<file path="src/rtl/huc6270_pkg.sv">
// Shared definitions for the HuC6270 VDC model: register selects, CPU port states
// and the address auto-increment decode.
package huc6270_pkg;

    localparam logic [4:0] AR_MAWR  = 5'h00;
    localparam logic [4:0] AR_MARR  = 5'h01;
    localparam logic [4:0] AR_VDATA = 5'h02;

    typedef enum logic [1:0] {
        IDLE     = 2'd0,
        WR_PEND  = 2'd1,
        RD_ISSUE = 2'd2,
        RD_WAIT  = 2'd3
    } port_state_t;

    function automatic logic [15:0] vdc_incr(input logic [1:0] sel);
        logic [15:0] step;
        case (sel)
            2'b00:   step = 16'd1;
            2'b01:   step = 16'd32;
            2'b10:   step = 16'd64;
            default: step = 16'd128;
        endcase
        return step;
    endfunction

endpackage

</file>
<file path="src/rtl/vdc_vram_cpu_port.sv">
// CPU-side VRAM initiator: MAWR/MARR/VWR/VRR registers with auto-increment and a
// one-word read-ahead, issuing VRAM cycles only in slots granted by the arbiter.
//
// state    | meaning
// IDLE     | no access outstanding, triggers accepted
// WR_PEND  | VWR word buffered, waiting for a slot to write at mawr
// RD_ISSUE | fetch of marr waiting for a slot
// RD_WAIT  | read issued, VRAM data arrives at the next edge into vrr
module vdc_vram_cpu_port
    import huc6270_pkg::*;
#(
    parameter int ADDR_W = 16
) (
    input  logic              clock,
    input  logic              reset_N,
    input  logic [4:0]        ar,
    input  logic              cpu_wr,
    input  logic              cpu_rd,
    input  logic              cpu_hi,
    input  logic [7:0]        cpu_din,
    output logic [7:0]        cpu_dout,
    input  logic [1:0]        incr_sel,
    input  logic              slot_grant,
    output logic [ADDR_W-1:0] vram_MA,
    output logic              vram_re,
    output logic              vram_we,
    output logic [15:0]       vram_wdata,
    input  logic [15:0]       vram_rdata,
    output logic              busy,
    output logic              overrun
);

    port_state_t       state, state_nxt;
    logic [ADDR_W-1:0] mawr, marr, ma_last, inc;
    logic [15:0]       vrr, wbuf, wdata_last;
    logic [7:0]        wlo, alo;

    logic wr_hi, wr_lo, rd_hi, idle;
    logic trig_mawr, trig_marr, trig_vwr, trig_vrr, trig_any, accept;

    assign inc = ADDR_W'(vdc_incr(incr_sel));

    // A simultaneous write strobe masks the read strobe.
    assign wr_hi = cpu_wr & cpu_hi;
    assign wr_lo = cpu_wr & ~cpu_hi;
    assign rd_hi = ~cpu_wr & cpu_rd & cpu_hi;

    assign trig_mawr = wr_hi & (ar == AR_MAWR);
    assign trig_marr = wr_hi & (ar == AR_MARR);
    assign trig_vwr  = wr_hi & (ar == AR_VDATA);
    assign trig_vrr  = rd_hi & (ar == AR_VDATA);
    assign trig_any  = trig_mawr | trig_marr | trig_vwr | trig_vrr;

    assign idle    = (state == IDLE);
    assign busy    = ~idle;
    assign accept  = trig_any & idle;
    assign overrun = trig_any & ~idle;

    always_ff @(posedge clock or negedge reset_N) begin
        if (!reset_N) begin
            state <= IDLE;
        end else begin
            state <= state_nxt;
        end
    end

    always_comb begin
        state_nxt = state;
        vram_re   = 1'b0;
        vram_we   = 1'b0;
        case (state)
            IDLE: begin
                if (accept && trig_vwr) begin
                    state_nxt = WR_PEND;
                end else if (accept && (trig_marr || trig_vrr)) begin
                    state_nxt = RD_ISSUE;
                end
            end
            WR_PEND: begin
                if (slot_grant) begin
                    vram_we   = 1'b1;
                    state_nxt = IDLE;
                end
            end
            RD_ISSUE: begin
                if (slot_grant) begin
                    vram_re   = 1'b1;
                    state_nxt = RD_WAIT;
                end
            end
            RD_WAIT: begin
                state_nxt = IDLE;
            end
            default: begin
                state_nxt = IDLE;
            end
        endcase
    end

    // Bus shows the pending address while waiting for a slot, the last one otherwise.
    assign vram_MA    = (state == WR_PEND)  ? mawr :
                        (state == RD_ISSUE) ? marr : ma_last;
    assign vram_wdata = (state == WR_PEND)  ? wbuf : wdata_last;

    always_ff @(posedge clock or negedge reset_N) begin
        if (!reset_N) begin
            mawr       <= '0;
            marr       <= '0;
            ma_last    <= '0;
            vrr        <= '0;
            wbuf       <= '0;
            wdata_last <= '0;
            wlo        <= '0;
            alo        <= '0;
        end else begin
            if (wr_lo && ((ar == AR_MAWR) || (ar == AR_MARR))) begin
                alo <= cpu_din;
            end
            if (wr_lo && (ar == AR_VDATA)) begin
                wlo <= cpu_din;
            end
            if (accept && trig_mawr) begin
                mawr <= ADDR_W'({cpu_din, alo});
            end else if (vram_we) begin
                mawr <= mawr + inc;
            end
            if (accept && trig_marr) begin
                marr <= ADDR_W'({cpu_din, alo});
            end else if (accept && trig_vrr) begin
                marr <= marr + inc;
            end
            if (accept && trig_vwr) begin
                wbuf <= {cpu_din, wlo};
            end
            if (vram_re || vram_we) begin
                ma_last <= vram_MA;
            end
            if (vram_we) begin
                wdata_last <= wbuf;
            end
            if (state == RD_WAIT) begin
                vrr <= vram_rdata;
            end
        end
    end

    assign cpu_dout = (ar == AR_VDATA) ? (cpu_hi ? vrr[15:8] : vrr[7:0]) : 8'h00;

endmodule

</file>
<file path="config.mk">
export PLATFORM = ihp-sg13g2
export DESIGN_NAME = vdc_vram_cpu_port
export DESIGN_NICKNAME = d
export VERILOG_FILES = /design/src/rtl/huc6270_pkg.sv /design/src/rtl/vdc_vram_cpu_port.sv
export SDC_FILE = /design/constraint.sdc
export NUM_CORES = 1
export LEC_CHECK = 0
export BUFFER_PORTS_ARGS = -buffer_cell sg13g2_buf_2
export CAP_MARGIN = 15
export CORE_MARGIN = 22
export CORE_UTILIZATION = 35
export DETAILED_ROUTE_END_ITERATION = 10
export PLACE_DENSITY_LB_ADDON = 0.1
export SYNTH_ARGS = -nofsm -noshare
export SYNTH_HDL_FRONTEND = slang
export SYNTH_SLANG_ARGS = --single-unit
</file>
<file path="constraint.sdc">
create_clock -name clock -period 1.25 [get_ports clock]
set_input_delay 0.0625 -clock clock [delete_from_list [all_inputs] [get_ports clock]]
set_output_delay 0.0625 -clock clock [all_outputs]
set_load 0.005 [all_outputs]
</file>
Yosys cells after proc, flatten, opt, wreduce, memory -nomap -nowiden
Cells that the tools add are included.
Operators by class
  add/sub/neg operators: 2
  equality and inequality tests: 10
  mux-type cells: 18
  bitwise logic cells: 16
  reductions and logical operators: 16
Operator list (number)
  $mux 16: 7
  $add 16x16->16: 2
  $pmux 8 s3: 1
  $mux 8: 2
  $and 1x1->1: 10
  $mux 2: 4
  $pmux 2 s4: 1
  $logic_and 1x1->1: 7
  $eq 2x2->1 const B: 3
  $eq 5x1->1 const B: 1
  $eq 5x2->1 const B: 1
  $logic_not 5->1: 1
  $eq 2x1->1 const B: 2
  $logic_not 2->1: 2
  $ne 2x2->1 const B: 2
  $reduce_bool 2->1: 2
  $logic_or 1x1->1: 3
  $mux 1: 3
  $ne 3x1->1 const B: 1
  $not 1->1: 3
  $or 1x1->1: 3
  $reduce_and 3->1: 1
Storage, ports and cells
  bits in registers: 114
  input port bits: 37
  output and inout port bits: 44
  word-level logic and storage cells: 71

Longest topological paths before layout
Gate-level depths: netlist of the first run.
  depth in word-level cells: 10
  gate-level depth with buffers: 9
  mapped depth without buffers: 6

Worst setup path after synthesis of the first run
OpenSTA, ideal clock, no wires.
  path type: register to register
  start: reg state[0]
  end: reg ma_last[5]
  library setup time: 0.122 ns
  arrival time: 1.049 ns
  required time: 1.128 ns
  slack: 0.079 ns
  cell stages (with the launch flop): 7
  path buffers: 3
  period minus slack after synthesis: 1.171 ns
  cells stage by stage: dfrbpq_1 > buf_2 > nor2b_1 > o21ai_1 > buf_1 > buf_1 > mux2_1
On the way
  longest elaborated chain between the ends: 3
  elaborated cells between the ends (all ways): 7
  those cells by class: 2 x eq/ne; 4 x mux; 1 x reduce/logical
RTL lines
  from (decl): line vdc_vram_cpu_port.sv:33  | port_state_t state, state_nxt;
  from (signal assigned): line vdc_vram_cpu_port.sv:63  | state <= state_nxt;
  $eq 2x2->1 / $eq 2x1->1 (equally long branches): line vdc_vram_cpu_port.sv:71, vdc_vram_cpu_port.sv:102, vdc_vram_cpu_port.sv:101
  $mux 16 / $mux 1 (equally long branches): line vdc_vram_cpu_port.sv:102, vdc_vram_cpu_port.sv:71
  $mux 16 / $logic_or 1x1->1 (equally long branches): line vdc_vram_cpu_port.sv:101, vdc_vram_cpu_port.sv:135
  to (signal assigned): line vdc_vram_cpu_port.sv:136  | ma_last <= vram_MA;
  to (decl): line vdc_vram_cpu_port.sv:34  | logic [ADDR_W-1:0] mawr, marr, ma_last, inc;
Parallel ways exist; a longest one is shown, timed or not.
A chain may end at the register's enable or synchronous reset.

Final worst setup path of the first run
  start: reg state[1]
  end: out vram_wdata[10]
On the way
  longest elaborated chain between the ends: 2
RTL lines
  $eq 2x1->1: line vdc_vram_cpu_port.sv:103  | assign vram_wdata = (state == WR_PEND) ? wbuf : wdata_last;
  $mux 16: line vdc_vram_cpu_port.sv:103
  to (decl): line vdc_vram_cpu_port.sv:27  | output logic [15:0] vram_wdata,
No other way between the ends.

==> impl_metrics.json, run 1 <==
{
  "status": "complete, but fails checks",
  "violations": "fanout limit, setup timing",
  "finalClockSkew_ns": 0.00776,
  "setup_viol": 22,
  "hp-start": "incr_sel[0]",
  "routed_via_density": 6.10,
  "wl_um": 27100,
  "ctsLongestPathBuffers": 3,
  "antenna_found_initial": 0,
  "hp-class": "input port to flop",
  "slowest_delay_ns": 0.19,
  "synth_warnings": 1,
  "hold_ws_ns": 0.135,
  "ys.flop_type": "dfrbpq_1",
  "syn_area_per_cell_um2": 18.2,
  "grt_max_degree": 17,
  "port_buffers": 80,
  "start_kind": "flop",
  "final-hold-violation-count": 0,
  "p_per_area_mw_per_mm2": 1010,
  "diodes": 0,
  "post_drt_wl_per_cell_um": 30.5,
  "row_count": 47,
  "track_usage_pct": 7.41,
  "max_slew_margin_pct": 88.6,
  "core_area_mm2": 0.0316,
  "drt_first_pass_iters": 5,
  "grt_overflow": 0,
  "ys_ff_latch": 114,
  "final_nets": 914,
  "p_leak_nw": 1140,
  "dp_hpwl_um": 20700,
  "worst_ep_arrival_time_ns": 1.23,
  "globalplace.congestion": 0.528,
  "numCtsBuffers": 49,
  "antenna_left": 0,
  "ioPinCount": 81,
  "tritoncts": "built",
  "drv_slew": 0,
  "syn2layout_area_growth_pct": 36.4,
  "seq_area_frac_synth_pct": 50.0,
  "die-area_mm2": 0.0496,
  "synth.area.top_cells": "dfrbpq_1 (50%), mux2_1 (18%), o21ai_1 (4.5%), a21oi_1 (3.5%), nor2_1 (3.1%)",
  "setup_slack_ns": -0.0406,
  "synthTopCellsByCount": "dfrbpq_1 (114), mux2_1 (112), o21ai_1 (55), nor2_1 (47), a21oi_1 (43)",
  "worstPathMaxFanout": 7,
  "startpoint": "state[1]$_DFFE_PN0P_",
  "die_y_um": 223,
  "synth_top_area_share_pct": 50.0,
  "drc": 0,
  "drive_gt1_share_pct": 24.7,
  "n_tap_cell": 0,
  "crit_slowest_cell": "dfrbpq_2",
  "rsz0062_at_grt": "yes",
  "worst_slew_pin_slew_ns": 0.286,
  "clkLatencyLatePin_ns": 0.37,
  "required_ns": 1.19,
  "cts.htree.levels": 5,
  "drtIter0Drc": 314,
  "synth_top_area_cell": "dfrbpq_1",
  "vias": 5419,
  "synth_area_mm2": 0.0112,
  "start_util_pct": 35.3,
  "grt_pass1_vias": 5635,
  "nFillCells": 1844,
  "cts_sinks": 114,
  "clk_pin_slew_worst_paths_ns": 0.02,
  "drv_cap": 0,
  "endpoint_kind": "output port",
  "drv_fanout": 1,
  "fin_crit_ns": 1.29,
  "timing.rr.start": "state[1]$_DFFE_PN0P_",
  "grt_pass1_wl_um": 40800,
  "fmax_mhz": 775,
  "path_class": "flop to output port",
  "place_ws_ns": -0.00307,
  "syn-instance-count": 615,
  "fp.dieW_um": 223,
  "root_buffer": "buf_8",
  "period_share_pct": 103,
  "synth_most_common_cell": "dfrbpq_1",
  "synth_fp_nets": 652,
  "ir_drop_mv": 15.0,
  "ys_types": 32,
  "cp_common_cell": "buf_8",
  "crit_chain": "buf_8 > buf_16 > nand2b_2 > buf_8 > buf_8 > mux2_1 > buf_2"
}
==> state kept, by name (all words and copies together) (netlist names) <==
name	flops
marr	16
vrr	16
wbuf	16
state	2
wdata_last	16
mawr	16
ma_last	16
alo	8
wlo	8
==> worst max-delay path, delay by kind of cell, from the launching register on <==
kind                   cells  cell delay, ns
buffers and inverters      5            0.41
DFF                        1            0.19
muxes                      1            0.14
and+or+nand+nor            1            0.11
==> per-layer routing <==
metal	up-vias	track usage (%)	routed length, µm
Metal4	5	0.0454	818
Metal2	2477	18.0	13900
Metal1	2800	-	-
Metal5	-	0	19
Metal3	137	12.2	12400
==> stage by stage <==
step                      power [W]  instance area [µm²]  utilization [%]  setup TNS (ns)  std cells
after floorplan             0.00842                11200                -               0        615
after global placement      0.00969                12700             40.1        -0.00603        782
after detailed placement    0.00973                12700             40.1        -0.00548        782
after CTS                    0.0154                14900             47.0           -1.86        874
after global routing         0.0162                15200             48.2           -4.37        889
final                        0.0154                15200             48.2          -0.442        889
==> cells in the final DEF, fill, tap and decap left out, types with 7 or more instances in the layout <==
master         count
buf_2            108
nand2b_1          22
nand3b_1           7
mux2_1           112
nand2_1           31
a21oi_1           35
a22oi_1           13
nand3_1           17
inv_1             30
buf_4              8
buf_1             94
buf_16            17
dlygate4sd3_1     26
nor2_1            44
a21oi_2            9
nor2b_1           14
nor3_1            11
o21ai_1           55
dfrbpq_1         111
a21o_1             7
buf_8             56
==> timing repair <==
action / 4_1_cts / 5_1_grt
hold buffers: 26 / 0
endpoints found under the hold margin: 48 / 0
pin swaps: 2 / 13
resized for setup: 27 / 45
gates cloned: 0 / 0
setup endpoints to repair: 35 / 77
setup buffers: 3 / 15
==> where the power goes <==
group / internal [W] / switching (W) / total (W)
combinational: 0.00205 / 0.00155 / 0.00360
sequential: 0.00611 / 0.000401 / 0.00651
clock: 0.00382 / 0.00151 / 0.00533
total: 0.0120 / 0.00346 / 0.0154
==> layout make-up <==
cell class,instances,area (µm²),area share [%]
sequential,114,5590,36.7
multi-input combinational,434,5170,33.9
timing repair buffer,260,2790,18.3
clock buffer,49,1500,9.87
inverter,18,102,0.667
clock inverter,14,76.2,0.500
==> worst paths after layout <==
| check | end | slack (ns) | depth (start not counted) |
|---|---|---|---|
| worst max register to register | marr[11]$_DFFE_PN0P_ | -0.02 | 9 |
| min in group asynchronous | marr[13]$_DFFE_PN0P_ | 0.33 | 2 |
| max in group asynchronous | vrr[2]$_DFFE_PN0P_ | 0.47 | 4 |
| worst min-delay path | marr[3]$_DFFE_PN0P_ | 0.13 | 6 |
| worst max-delay path | vram_wdata[10] | -0.04 | 7 |
| worst min register to register | vrr[4]$_DFFE_PN0P_ | 0.31 | 1 |
==> cell families after synthesis <==
| kind of cell | Yosys count | synth area share, % |
|---|---|---|
| xor+xnor | 8 | 1.04 |
| buf+inv | 67 | 4.52 |
| simple gates | 189 | 15.3 |
| mux | 112 | 18.2 |
| flops | 114 | 50.0 |
| compound gates | 125 | 10.9 |
No activity file was read; power rests on OpenSTA's default activity.
==> run 2, diff against run 1 <==
--- a/config.mk
+++ b/config.mk
@@ -10,7 +10,7 @@
 export CORE_MARGIN = 22
 export CORE_UTILIZATION = 35
 export DETAILED_ROUTE_END_ITERATION = 10
-export PLACE_DENSITY_LB_ADDON = 0.1
+export PLACE_DENSITY = 0.56
 export SYNTH_ARGS = -nofsm -noshare
 export SYNTH_HDL_FRONTEND = slang
 export SYNTH_SLANG_ARGS = --single-unit
==> run 2 against run 1 <==
  * The run still ends with fanout limit, setup timing unresolved
  * Combinational power up 25%
  * Clock-buffer cell count unchanged
  * Final cell count rose by 2.2%
  * Global-route usage about the same
  * Fmax rose by 0.32%
  * Critical endpoint is now vram_MA[5]
  * Largest cell class unchanged
==> impl_metrics.json, run 2 (synthesized netlist as in run 1, its figures left out) <==
{
  "status": "complete, but fails checks",
  "violations": "fanout limit, setup timing",
  "track_usage_pct": 7.44,
  "worstPathMaxFanout": 7,
  "final_common_cell": "buf_1",
  "clkLatencyLatePin_ns": 0.38,
  "p_per_area_mw_per_mm2": 1040,
  "n_tap_cell": 0,
  "metal4_length_um": 1060,
  "wl_metal3_um": 12300,
  "layout_common_cells": "buf_1 (113), mux2_1 (112), dfrbpq_1 (111), buf_2 (99), o21ai_1 (55)",
  "hp-class": "input port to asynchronous set/reset pin",
  "root_buffer": "buf_8",
  "fmax_mhz": 777,
  "worst_ep_arrival_time_ns": 1.22,
  "vias": 5621,
  "syn2layout_area_growth_pct": 41.0,
  "drt_first_pass_iters": 4,
  "endpoint_kind": "output port",
  "diodes": 0,
  "rsz0062_at_grt": "yes",
  "start_util_pct": 35.3,
  "ioPinCount": 81,
  "grt_pass1_wl_um": 41000,
  "row_count": 47,
  "ctsLongestPathBuffers": 3,
  "clk_pin_slew_worst_paths_ns": 0.03,
  "fp.dieW_um": 223,
  "antenna_found_initial": 0,
  "max_slew_margin_pct": 87.6,
  "final_nets": 934,
  "wl_um": 27400,
  "setup_viol": 5,
  "grt_pass1_vias": 5826,
  "cts_sinks": 114,
  "drtIter0Drc": 259,
  "finalClockSkew_ns": 0.0234,
  "setup_slack_ns": -0.0366,
  "p_leak_nw": 1140,
  "worst_slew_pin_slew_ns": 0.311,
  "routed.top_layer": "Metal5",
  "drc": 0,
  "period_share_pct": 103,
  "ir_drop_mv": 28.7,
  "core_area_mm2": 0.0316,
  "fin_crit_ns": 1.29,
  "die_y_um": 223,
  "post_drt_wl_per_cell_um": 30.2,
  "path_class": "flop to output port",
  "drive_gt1_share_pct": 26.8,
  "routed_via_density": 6.18,
  "metal2_length_um": 14000,
  "globalplace.congestion": 0.554,
  "final_util_pct": 49.8,
  "antenna_left": 0,
  "cts.htree.levels": 5,
  "grt_overflow": 0,
  "required_ns": 1.19,
  "die-area_mm2": 0.0496,
  "drv_slew": 0,
  "drv_fanout": 1,
  "place_ws_ns": -0.0498,
  "final-hold-violation-count": 0,
  "port_buffers": 80,
  "dp_hpwl_um": 19600,
  "tritoncts": "built",
  "grt_max_degree": 17,
  "numCtsBuffers": 49,
  "multiInputGateArea_mm2": 0.00527,
  "drv_cap": 0,
  "register_area_mm2": 0.00559,
  "start_kind": "flop",
  "nFillCells": 1742
}
-- run 2: cell count changes in the layout (fill, tap and decap cells not counted), sizes merged --
| cell | before | now |
|---|---|---|
| buf | 283 | 304 |
| dlygate4sd3 | 26 | 25 |
-- run 2: metal layers --
layer / GRT usage [%] / vias to the layer above
Metal5: 0 / -
Metal2: 18.0 / 2594
Metal1: - / 2838
Metal4: 0.245 / 4
Metal3: 12.2 / 185
-- run 2: final cells by class --
class                           instances  area share [%]
Clock buffer                           49            9.55
Clock inverter                         14           0.484
Inverter                               18           0.668
Multi-Input combinational cell        434            33.5
Sequential cell                       114            35.5
Timing Repair Buffer                  280            20.3
-- run 2: worst max-delay path, cell delays in order (launching register included) --
cell	delay, ns
dfrbpq_2	0.20
buf_8	0.09
buf_16	0.08
buf_16	0.07
buf_16	0.06
nand2b_1	0.07
o21ai_1	0.09
a21oi_2	0.10
buf_2	0.10
-- run 2: metrics by stage --
stage	TNS, ns	instance area [µm²]	hold slack (ns)	instances	total power [W]
2_1_floorplan	0	11200	0.158	615	0.00842
3_3_place_gp	-0.0233	12600	0.257	778	0.00961
3_5_place_dp	-0.379	12600	0.257	778	0.00968
4_1_cts	-0.356	15400	0.00734	895	0.0162
5_1_grt	-1.27	15800	0.0287	909	0.0171
6_report	-0.0652	15800	0.00804	909	0.0164
-- run 2: worst paths after layout --
kind                            slack, ns                endpoint  cells past startpoint            startpoint
worst max-delay path                -0.04              vram_MA[5]                      8  state[1]$_DFFE_PN0P_
min in group clock                   0.15    state[1]$_DFFE_PN0P_                      6                cpu_hi
worst min-delay path                0.008    marr[15]$_DFFE_PN0P_                      1               reset_N
worst max register to register       0.01    mawr[10]$_DFFE_PN0P_                      7  state[0]$_DFFE_PN0P_
worst min register to register       0.31     wbuf[4]$_DFFE_PN0P_                      1    wlo[4]$_DFFE_PN0P_
max in group asynchronous            0.77  ma_last[4]$_DFFE_PN0P_                      3               reset_N
-- run 2: where the power goes --
part / total (W) / switching [W] / internal [W]
Clock: 0.00534 / 0.00152 / 0.00382
Combinational: 0.00451 / 0.00185 / 0.00266
Sequential: 0.00652 / 0.000406 / 0.00611
-- run 2: repair_timing --
action                                  in CTS  in global routing
setup buffers                               29                 22
hold endpoints to repair                    46                  0
gates resized for setup                     89                 44
hold buffers                                25                  0
endpoints found under the setup margin      51                 65
pin swaps                                   17                 21
cloned                                       0                  0
==> run 3, diff against run 2 <==
--- a/config.mk
+++ b/config.mk
@@ -7,10 +7,12 @@
 export LEC_CHECK = 0
 export BUFFER_PORTS_ARGS = -buffer_cell sg13g2_buf_2
 export CAP_MARGIN = 15
+export CELL_PAD_IN_SITES_DETAIL_PLACEMENT = 1
+export CELL_PAD_IN_SITES_GLOBAL_PLACEMENT = 2
 export CORE_MARGIN = 22
 export CORE_UTILIZATION = 35
 export DETAILED_ROUTE_END_ITERATION = 10
-export PLACE_DENSITY = 0.56
+export PLACE_DENSITY = 0.77
 export SYNTH_ARGS = -nofsm -noshare
 export SYNTH_HDL_FRONTEND = slang
 export SYNTH_SLANG_ARGS = --single-unit
==> run 3 against run 2 <==
  * The flow still finishes with violations (fanout limit, setup timing)
  * Worst hold slack gained 0.12 ns
  * Setup slack better by 0.017 ns
  * Fmax is 1.3% higher
  * Sequential share of layout area rose by 0.92 points
  * Via count shrank 3.1%
  * Critical path type is now flop to flop
  * Largest cell class unchanged
  * Largest power group unchanged
  * Highest routed layer unchanged
==> impl_metrics.json, run 3 (synthesized netlist as in run 1, its figures left out) <==
{
  "ioPinCount": 81,
  "rsz0062_at_grt": "yes",
  "ir_drop_mv": 15.5,
  "cts_sinks": 114,
  "antenna_found_initial": 0,
  "grt_pass1_vias": 5791,
  "p_per_area_mw_per_mm2": 1040,
  "vias": 5449,
  "ctsLongestPathBuffers": 3,
  "routed_via_density": 6.11,
  "grt_pass1_wl_um": 43300,
  "status": "complete, but fails checks",
  "p_leak_nw": 1060,
  "root_buffer": "buf_8",
  "fmax_mhz": 788,
  "fin_crit_ns": 1.27,
  "tritoncts": "built",
  "numCtsBuffers": 49,
  "worst_ep_arrival_time_ns": 1.49,
  "start_kind": "flop",
  "diodes": 0,
  "core_area_mm2": 0.0316,
  "place_ws_ns": -0.0444,
  "max_slew_margin_pct": 88.0,
  "port_buffers": 80,
  "cts.htree.levels": 5,
  "clk_pin_slew_worst_paths_ns": 0.03,
  "drive_gt1_share_pct": 26.1,
  "n_tap_cell": 0,
  "finalSetupTns_ns": -0.0253,
  "nFillCells": 2061,
  "post_drt_wl_per_cell_um": 32.2,
  "grt_overflow": 0,
  "start_util_pct": 35.3,
  "worst_slew_pin_slew_ns": 0.301,
  "worstPathMaxFanout": 4,
  "drc": 0,
  "final_nets": 917,
  "antenna_left": 0,
  "syn2layout_area_growth_pct": 37.6,
  "drv_fanout": 1,
  "required_ns": 1.47,
  "drv_cap": 0,
  "final_util_pct": 48.6,
  "die_y_um": 223,
  "track_usage_pct": 7.80,
  "period_share_pct": 102,
  "wl_um": 28700,
  "clkLatencyLatePin_ns": 0.37,
  "stdcell_area_mm2": 0.0154,
  "finalClockSkew_ns": 0.0198,
  "drtIter0Drc": 256,
  "die-area_mm2": 0.0496,
  "final-hold-violation-count": 0,
  "hp-class": "input port to flop",
  "endpoint_kind": "flop",
  "globalplace.congestion": 0.527,
  "setup_viol": 2,
  "dp_hpwl_um": 21300,
  "fp.dieW_um": 223,
  "grt_max_degree": 17,
  "drt_first_pass_iters": 4,
  "final_common_cell": "mux2_1",
  "setup_slack_ns": -0.0196,
  "path_class": "flop to flop",
  "layout_common_cells": "mux2_1 (112), dfrbpq_1 (108), buf_1 (106), buf_2 (102), o21ai_1 (55)",
  "violations": "fanout limit, setup timing",
  "row_count": 47,
  "placed_cell_area_mm2": 0.0125,
  "drv_slew": 0
}
==> run 3: cell count changes in the layout (fill, tap and decap cells not counted), moves of 2 or more <==
cell	delta
buf_2	+3
dfrbpq_1	-3
nor2b_1	+2
buf_4	-5
buf_16	-4
buf_8	-5
nor2b_2	-2
buf_1	-7
dfrbpq_2	+3
==> run 3: through the flow <==
step | total power, W | hold slack, ns | cells
finish | 0.0160 | 0.128 | 892
CTS | 0.0158 | 0.125 | 872
detailed placement | 0.00979 | 0.259 | 774
global placement | 0.00966 | 0.257 | 773
floorplan | 0.00842 | 0.158 | 615
global route | 0.0167 | 0.127 | 892
==> run 3: repair_timing <==
| item | 4_1_cts | 5_1_grt |
|---|---|---|
| hold buffers | 26 | 0 |
| endpoints found under the hold margin | 51 | 0 |
| pin swaps | 5 | 23 |
| setup buffers | 13 | 23 |
| endpoints found under the setup margin | 39 | 51 |
| gates resized for setup | 66 | 43 |
==> run 3: layer usage <==
metal | GRT usage, % | up-vias | wire, µm
Metal1 | - | 2809 | -
Metal2 | 20.6 | 2545 | 16300
Metal3 | 11.5 | 93 | 11700
Metal4 | 0.200 | 2 | 739
Metal5 | 0 | - | 4
==> run 3: cell type report <==
cell class                      count  area (µm²)  share of cell area, %
Multi-Input combinational cell    434        5270                   34.3
Clock buffer                       49        1500                   9.79
Clock inverter                     14        76.2                  0.496
Timing Repair Buffer              263        2820                   18.4
Sequential cell                   114        5600                   36.4
Inverter                           18         103                  0.673
==> run 3: path summary, 6_finish.rpt <==
path / start / endpoint / slack [ns] / cells past startpoint
min in group asynchronous: reset_N / alo[3]$_DFFE_PN0P_ / 0.37 / 2
setup reg to reg: marr[0]$_DFFE_PN0P_ / marr[13]$_DFFE_PN0P_ / -0.02 / 7
hold / removal: ar[1] / wbuf[11]$_DFFE_PN0P_ / 0.13 / 4
max in group asynchronous: reset_N / ma_last[3]$_DFFE_PN0P_ / 0.24 / 5
hold reg to reg: wlo[0]$_DFFE_PN0P_ / wlo[0]$_DFFE_PN0P_ / 0.31 / 1
setup / recovery: marr[0]$_DFFE_PN0P_ / marr[13]$_DFFE_PN0P_ / -0.02 / 7
==> run 3: power by group <==
group | internal, W | total, W | switching, W
Sequential | 0.00612 | 0.00654 | 0.000420
Combinational | 0.00239 | 0.00416 | 0.00176
Clock | 0.00382 | 0.00534 | 0.00152
Total | 0.0123 | 0.0160 | 0.00370
==> run 3: critical path, cell delays in order (launching register included) <==
cell and delay, ns:
dfrbpq_1 0.18, nand3_1 0.14, nor4_2 0.14, o21ai_1 0.16
buf_1 0.12, nor4_2 0.15, o21ai_1 0.10, a221oi_1 0.13
